**config.mk**
```make
export PLATFORM = ihp-sg13g2
export DESIGN_NAME = mem_bus_arbiter
export DESIGN_NICKNAME = d
export VERILOG_FILES = /design/src/rtl/mem_bus_pkg.sv /design/src/rtl/rr_pick2.sv /design/src/rtl/mem_bus_arbiter.sv
export SDC_FILE = /design/constraint.sdc
export NUM_CORES = 1
export LEC_CHECK = 0
export BUFFER_PORTS_ARGS = -buffer_cell sg13g2_buf_2
export CAP_MARGIN = 0
export CORE_MARGIN = 35
export CORE_UTILIZATION = 35
export DETAILED_ROUTE_END_ITERATION = 12
export MAX_ROUTING_LAYER = Metal4
export SYNTH_ARGS = -nofsm -noshare
export SYNTH_HDL_FRONTEND = slang
export SYNTH_HIERARCHICAL = 1
export SYNTH_SLANG_ARGS = --single-unit
```
**constraint.sdc**
```tcl
create_clock -name Clock -period 1.6 [get_ports Clock]
set_input_delay 0.48 -clock Clock [delete_from_list [all_inputs] [get_ports Clock]]
set_output_delay 0.48 -clock Clock [all_outputs]
set_load 0.02 [all_outputs]
```
**src/rtl/mem_bus_pkg.sv**
```systemverilog
// Shared definitions for the memory bus arbiter: FSM states, region decode
// constants and default widths.
package mem_bus_pkg;

    localparam int DATA_W_DEF = 16;
    localparam int RAM_AW_DEF = 7;

    localparam logic [3:0] REGION_RAM = 4'h0;
    localparam logic [3:0] REGION_LED = 4'h1;

    typedef enum logic [1:0] {
        ST_IDLE   = 2'd0,
        ST_ACCESS = 2'd1,
        ST_RDWAIT = 2'd2,
        ST_RETURN = 2'd3
    } state_t;

    typedef enum logic [1:0] {
        RGN_RAM  = 2'd0,
        RGN_LED  = 2'd1,
        RGN_NONE = 2'd2
    } region_t;

    // Maps the top nibble of a bus address onto the region it selects.
    function automatic region_t decode_region(input logic [3:0] page);
        region_t rgn;
        rgn = RGN_NONE;
        if (page == REGION_RAM) begin
            rgn = RGN_RAM;
        end else if (page == REGION_LED) begin
            rgn = RGN_LED;
        end
        return rgn;
    endfunction

endpackage

```
**src/rtl/rr_pick2.sv**
```systemverilog
// Two-input round-robin pick: ptr names the port favoured on a tie; the
// winner's opposite becomes favoured next.
module rr_pick2 (
    input  logic [1:0] req,
    input  logic       ptr,
    output logic [1:0] gnt,
    output logic       next_ptr
);

    always_comb begin
        // NOTE: every output gets a default before the case so no path can
        // leave one unassigned and infer a latch.
        gnt      = 2'b00;
        next_ptr = ptr;
        case (req)
            2'b01: begin
                gnt      = 2'b01;
                next_ptr = 1'b1;
            end
            2'b10: begin
                gnt      = 2'b10;
                next_ptr = 1'b0;
            end
            2'b11: begin
                gnt      = ptr ? 2'b10 : 2'b01;
                next_ptr = ~ptr;
            end
            default: ;
        endcase
    end

endmodule

```
**src/rtl/mem_bus_arbiter.sv**
```systemverilog
// Two-port arbiter in front of a synchronous RAM plus a memory-mapped LED
// register; fixed-latency reads, round-robin between processor and loader.
module mem_bus_arbiter
    import mem_bus_pkg::*;
#(
    parameter int DATA_W = DATA_W_DEF,
    parameter int RAM_AW = RAM_AW_DEF
) (
    input  logic              Clock,
    input  logic              Resetn,
    input  logic [1:0]        Req,
    input  logic [1:0]        We,
    input  logic [15:0]       Addr0,
    input  logic [15:0]       Addr1,
    input  logic [DATA_W-1:0] Wdata0,
    input  logic [DATA_W-1:0] Wdata1,
    output logic [1:0]        Gnt,
    output logic [1:0]        Rvalid,
    output logic [DATA_W-1:0] Rdata,
    output logic [RAM_AW-1:0] MemAddr,
    output logic              MemWren,
    output logic [DATA_W-1:0] MemData,
    input  logic [DATA_W-1:0] MemQ,
    output logic [DATA_W-1:0] LedOut
);

    state_t              state;
    logic                rr_ptr;
    logic [1:0]          pick;
    logic                pick_next_ptr;

    logic                port_q;
    logic                we_q;
    region_t             region_q;
    logic [RAM_AW-1:0]   ram_addr_q;
    logic [DATA_W-1:0]   wdata_q;

    logic [15:0]         win_addr;
    logic [DATA_W-1:0]   win_wdata;
    logic                win_we;
    logic                unused_addr_mid;

    rr_pick2 u_pick (
        .req      (Req),
        .ptr      (rr_ptr),
        .gnt      (pick),
        .next_ptr (pick_next_ptr)
    );

    assign win_addr  = pick[1] ? Addr1  : Addr0;
    assign win_wdata = pick[1] ? Wdata1 : Wdata0;
    assign win_we    = We[pick[1]];

    // Address bits between the RAM index and the region nibble do not
    // select anything, which is what makes RAM accesses alias.
    assign unused_addr_mid = ^win_addr[11:RAM_AW];

    // Derived straight from state so that an asynchronous reset drops the
    // write strobe immediately instead of waiting for a clock edge.
    assign MemAddr = ram_addr_q;
    assign MemData = wdata_q;
    assign MemWren = (state == ST_ACCESS) && we_q && (region_q == RGN_RAM);

    // NOTE: all state here is updated with non-blocking assignments so that
    // every register samples the pre-edge values of its neighbours.
    always_ff @(posedge Clock or negedge Resetn) begin
        if (!Resetn) begin
            state      <= ST_IDLE;
            rr_ptr     <= 1'b0;
            port_q     <= 1'b0;
            we_q       <= 1'b0;
            region_q   <= RGN_NONE;
            ram_addr_q <= '0;
            wdata_q    <= '0;
            Gnt        <= 2'b00;
            Rvalid     <= 2'b00;
            Rdata      <= '0;
            LedOut     <= '0;
        end else begin
            Gnt    <= 2'b00;
            Rvalid <= 2'b00;

            case (state)
                ST_IDLE: begin
                    if (|Req) begin
                        port_q     <= pick[1];
                        we_q       <= win_we;
                        region_q   <= decode_region(win_addr[15:12]);
                        ram_addr_q <= win_addr[RAM_AW-1:0];
                        wdata_q    <= win_wdata;
                        Gnt        <= pick;
                        rr_ptr     <= pick_next_ptr;
                        state      <= ST_ACCESS;
                    end
                end

                ST_ACCESS: begin
                    if (we_q) begin
                        if (region_q == RGN_LED) begin
                            LedOut <= wdata_q;
                        end
                        state <= ST_IDLE;
                    end else begin
                        state <= ST_RDWAIT;
                    end
                end

                ST_RDWAIT: begin
                    // Every region takes this same path so read latency is
                    // independent of the address.
                    case (region_q)
                        RGN_RAM: Rdata <= MemQ;
                        RGN_LED: Rdata <= LedOut;
                        default: Rdata <= '0;
                    endcase
                    state <= ST_RETURN;
                end

                ST_RETURN: begin
                    Rvalid <= port_q ? 2'b10 : 2'b01;
                    state  <= ST_IDLE;
                end

                default: state <= ST_IDLE;
            endcase
        end
    end

endmodule

```
Word level (Yosys, flattened, before mapping)
Cells that the tools add are included.

Flip-flop bits (word level): 66. Input port bits: 86. Output and inout bits: 60. Logic and storage cells: 49.

$lt $le $gt $ge: 1. Equality and inequality tests: 9. Multiplexer cells: 17. Bitwise logic cells: 1. Reduce and logical (&&, ||, !) cells: 10.

Operators with widths (count): $mux 16 (2); $pmux 16 s2 (1); $mux 2 (9); $eq 2x2->1 const B (4); $pmux 2 s4 (1); $eq 2x1->1 const B (3); $pmux 2 s3 (1); $reduce_and 3->1 (2); $eq 4x1->1 const B (1); $logic_not 2->1 (2); $logic_not 4->1 (1); $pmux 1 s3 (1); $reduce_bool 3->1 (1); $logic_and 1x1->1 (2); $lt 1x2->1 const B (1); $mux 1 (2); $ne 2x2->1 const B (1); $reduce_and 2->1 (1); $reduce_or 2->1 (1); $not 1->1 (1).

Logic depth before layout (Yosys ltp)
Word-level depth: 6. Mapped depth: 6. Depth with buffers taken out: 5.

By module
The synthesis kept the hierarchy.

By module, submodules not included: mem_bus_arbiter (instances 1, cells an instance 243, area an instance 5435.9 um^2, seq. area each 3233.3 um^2); rr_pick2 (instances 1, cells an instance 6, area an instance 47.2 um^2, seq. area each 0.0 um^2).

Least setup slack after synthesis
No wires, ideal clock.

Path type: input port to flip-flop. From: input Req[0]. To: register wdata_q[13] (netlist: MemData[13]). Setup time: 0.122 ns. Arrival time: 1.175 ns. Data required time: 1.478 ns. Slack: 0.303 ns. Stages: 6. Path buffers: 2. Cell sequence: nand2b_1 > and2_1 > buf_2 > buf_2 > mux2_1 > mux2_1.

Longest elaborated chain between the ends: 3. Elaborated cells on any way between the ends: 7. Those cells by class: eq/ne (3); mux (2); reduce/logical (2).

RTL lines: from (decl) (RTL line mem_bus_arbiter.sv:11) `input logic [1:0] Req,`; $eq 2x2->1 / $eq 2x1->1 (equally long branches) (RTL line rr_pick2.sv:15) `case (req)`; $pmux 2 s3 (*) (RTL line rr_pick2.sv:15); net pick[1] (RTL line mem_bus_arbiter.sv:29) `logic [1:0] pick;`; $mux 16 (*) (RTL line mem_bus_arbiter.sv:51) `assign win_wdata = pick[1] ? Wdata1 : Wdata0;`; to (signal assigned) (RTL line mem_bus_arbiter.sv:90) `wdata_q <= win_wdata;`; to (decl) (RTL line mem_bus_arbiter.sv:36) `logic [DATA_W-1:0] wdata_q;`.

The timed path passes the listed nets; every way through them passes the cells marked *. A chain may end at the register's enable or synchronous reset.

Final worst setup path
From: register state[1]. To: output MemWren.

Longest elaborated chain between the ends: 3.

RTL lines: from (decl) (RTL line mem_bus_arbiter.sv:27) `state_t state;`; from (signal assigned) (RTL line mem_bus_arbiter.sv:68) `state <= ST_IDLE;`; from (signal assigned) (RTL line mem_bus_arbiter.sv:93) `state <= ST_ACCESS;`; from (signal assigned) (RTL line mem_bus_arbiter.sv:102) `state <= ST_IDLE;`; $eq 2x1->1 (RTL line mem_bus_arbiter.sv:62) `assign MemWren = (state == ST_ACCESS) && we_q && (region_q == RGN_RAM);`; $logic_and 1x1->1 (2 in a row) (RTL line mem_bus_arbiter.sv:62); to (decl) (RTL line mem_bus_arbiter.sv:21) `output logic MemWren,`.

Every way passes these cells.

==> results_dict.tcl <==
set metrics [dict create \
    tns_ns 0 \
    slew_violations 0 \
    post_cts_resize_count 0 \
    holdPathStages 1 \
    vias 2312 \
    finalCritPeriodShare_pct 89.1 \
    yosys_warnings 4 \
    min_path_type "reg2reg" \
    drc 0 \
    fin_ws_ns 0.175 \
    cts_buffer_depth 2 \
    vias_per_cell 5.27 \
    rsz0062_at_grt "false" \
    dp_hpwl_um 12600 \
    cts_setup_buffers 0 \
    grt_max_degree 17 \
    die_h_um 195 \
    r2r-end "MemData[9]" \
    gp_congestion 0.675 \
    cts_buffers 17 \
    crit_start "state[1]" \
    globalRouteOverflowTotal 0 \
    drive_gt1_share_pct 37.1 \
    worstSkewPairLatency_ns 0.33 \
    wire_per_inst_um 33.2 \
    synth.distinct_cells 22 \
    numPortBuffers 135 \
    synth.yosys.seq_area_share_pct 59.0 \
    worstSetupEndpointType "primary output" \
    worst_ep_arrival_time_ns 0.95 \
    r2r_start "rr_ptr" \
    drtIter0Drc 81 \
    worstHoldStart "port_q" \
    path_class "reg2out" \
    metal2Wirelength_um 8580 \
    syn-num-nets 335 \
    antenna_found_initial 0 \
    yosysTopAreaCell "dfrbpq_1" \
    drt_wl_total_um 14600 \
    dieArea_um2 38100 \
    start_kind "register" \
    maxCapViolations 0 \
    syn_to_final_growth_pct 34.0 \
    finalHoldViolCount 0 \
    hold_path_end "Rvalid[0]" \
    wl_metal3_um 5910 \
    finalSetupViolCount 0 \
    hold_buffers 0 \
    violations "fanout limit" \
    whs_ns 0.263 \
    taps 0 \
    r2r_setup_slack_ns 0.46 \
    final_common_cell "buf_2" \
    worst_pin_slew_ns 0.214 \
    cts_tree "done" \
    nets 513 \
    row_count 32 \
    io_pins 146 \
    die_w_um 195 \
    worstRegToRegCells 6 \
    fmax_ghz 0.702 \
    final_cell_mix "143 x buf_2, 66 x dfrbpq_1, 66 x mux2_1" \
    netlist_area_um2 5480 \
    ys_seq_elements 66 \
    metal4WireLength_um 70 \
    synth_top_area_share_pct 59.0 \
    drv_fanout 1 \
    initial_utilization_pct 36.3 \
    cellPowerDensity_nw_per_um2 884 \
    synth_area_per_cell_um2 22.0 \
    vdd_drop_max_uv 9530 \
    dr.pass1.iters 4 \
    path_max_fanout 6 \
    first_global_vias 2600 \
    grtUsageTotal_pct 7.01 \
    skew_ns 0.00440 \
    grt_pass1_wl_um 20800 \
    required_ns 1.12 \
    power.leakage_nw 527 \
    syn_inst 249 \
    root_buffer "buf_4" \
    htree_levels 4 \
    synthTopCellsByArea "dfrbpq_1 59%, mux2_1 22%, o21ai_1 3.6%" \
    slew_headroom_pct 91.5 \
    pre_cts_ws_ns 0.149 \
    detail-route-antenna-nets 0 \
    coreArea_um2 15100 \
    top_layer "Metal4" \
    finalCriticalPeriod_ns 1.43 \
    cts_sinks 66 \
    outcome "finished with violations" \
    diodes 0 \
    path_clk_slew_ns 0.03 \
]
## power by group
group / total, mW / internal [mW] / switching, mW
Combinational: 1.82 / 0.889 / 0.935
Sequential: 3.42 / 3.14 / 0.280
Clock: 1.25 / 0.778 / 0.475
## synthesized netlist by cell type, drive strengths merged
cell,n
nor2,4
and2,1
nand3,1
nor2b,19
nand4,1
a21oi,19
a22oi,1
mux2,66
inv,6
nor3,2
nand2,18
and3,1
or3,1
o21ai,22
or2,2
buf,16
dfrbpq,66
nand2b,2
nor4,1
## per-stage QoR
stage / area [µm²] / instances / utilization [%] / total power, mW
6_report: 7340 / 439 / 48.7 / 6.49
5_1_grt: 7340 / 439 / 48.7 / 6.84
4_1_cts: 7340 / 439 / 48.7 / 6.59
3_5_place_dp: 6880 / 408 / 45.6 / 5.33
3_3_place_gp: 6880 / 408 / 45.6 / 5.29
2_1_floorplan: 5480 / 249 / - / 4.47
## flip-flops by register name, summed over array words and instances, names as in the netlist
signal / cells
state: 2
rr_ptr: 1
we_q: 1
Rvalid: 2
MemData: 16
Gnt: 2
LedOut: 16
Rdata: 16
region_q: 2
MemAddr: 7
port_q: 1
## worst max-delay path, stage by stage (launching register included)
cell,delay [ns]
dfrbpq_1,0.21
inv_1,0.07
nand2_1,0.08
nor3_1,0.12
buf_2,0.13
## worst max path at each step
stage | end | slack (ns) | depth (start not counted)
after floorplan | MemData[13] | 0.30 | 6
after global placement | MemData[11] | 0.16 | 7
after detailed placement | MemData[8] | 0.15 | 7
after CTS | MemWren | 0.15 | 4
after global routing | MemWren | 0.05 | 4
final | MemWren | 0.17 | 4
## logic make-up after synthesis
logic type | share of synthesized area, %
flip-flops | 59.0
AO/OA/AOI/OAI | 6.98
AND/OR/NAND/NOR | 8.24
multiplexers | 21.8
buffers and inverters | 3.97
## metal layers
layer / GRT usage (%) / vias to the layer above
Metal3: 7.48 / 6
Metal5: - / -
Metal4: 0 / 0
Metal2: 13.4 / 1015
Metal1: - / 1291
## area by class of cell
class                      instances  area [µm²]
clock inverter                    14        76.2
sequential                        66        3230
multi-input combinational        161        2030
fill                             907        7750
clock buffer                      17         392
timing repair buffer             175        1580
inverter                           6        32.7
Power figures use the tool's default switching activity.
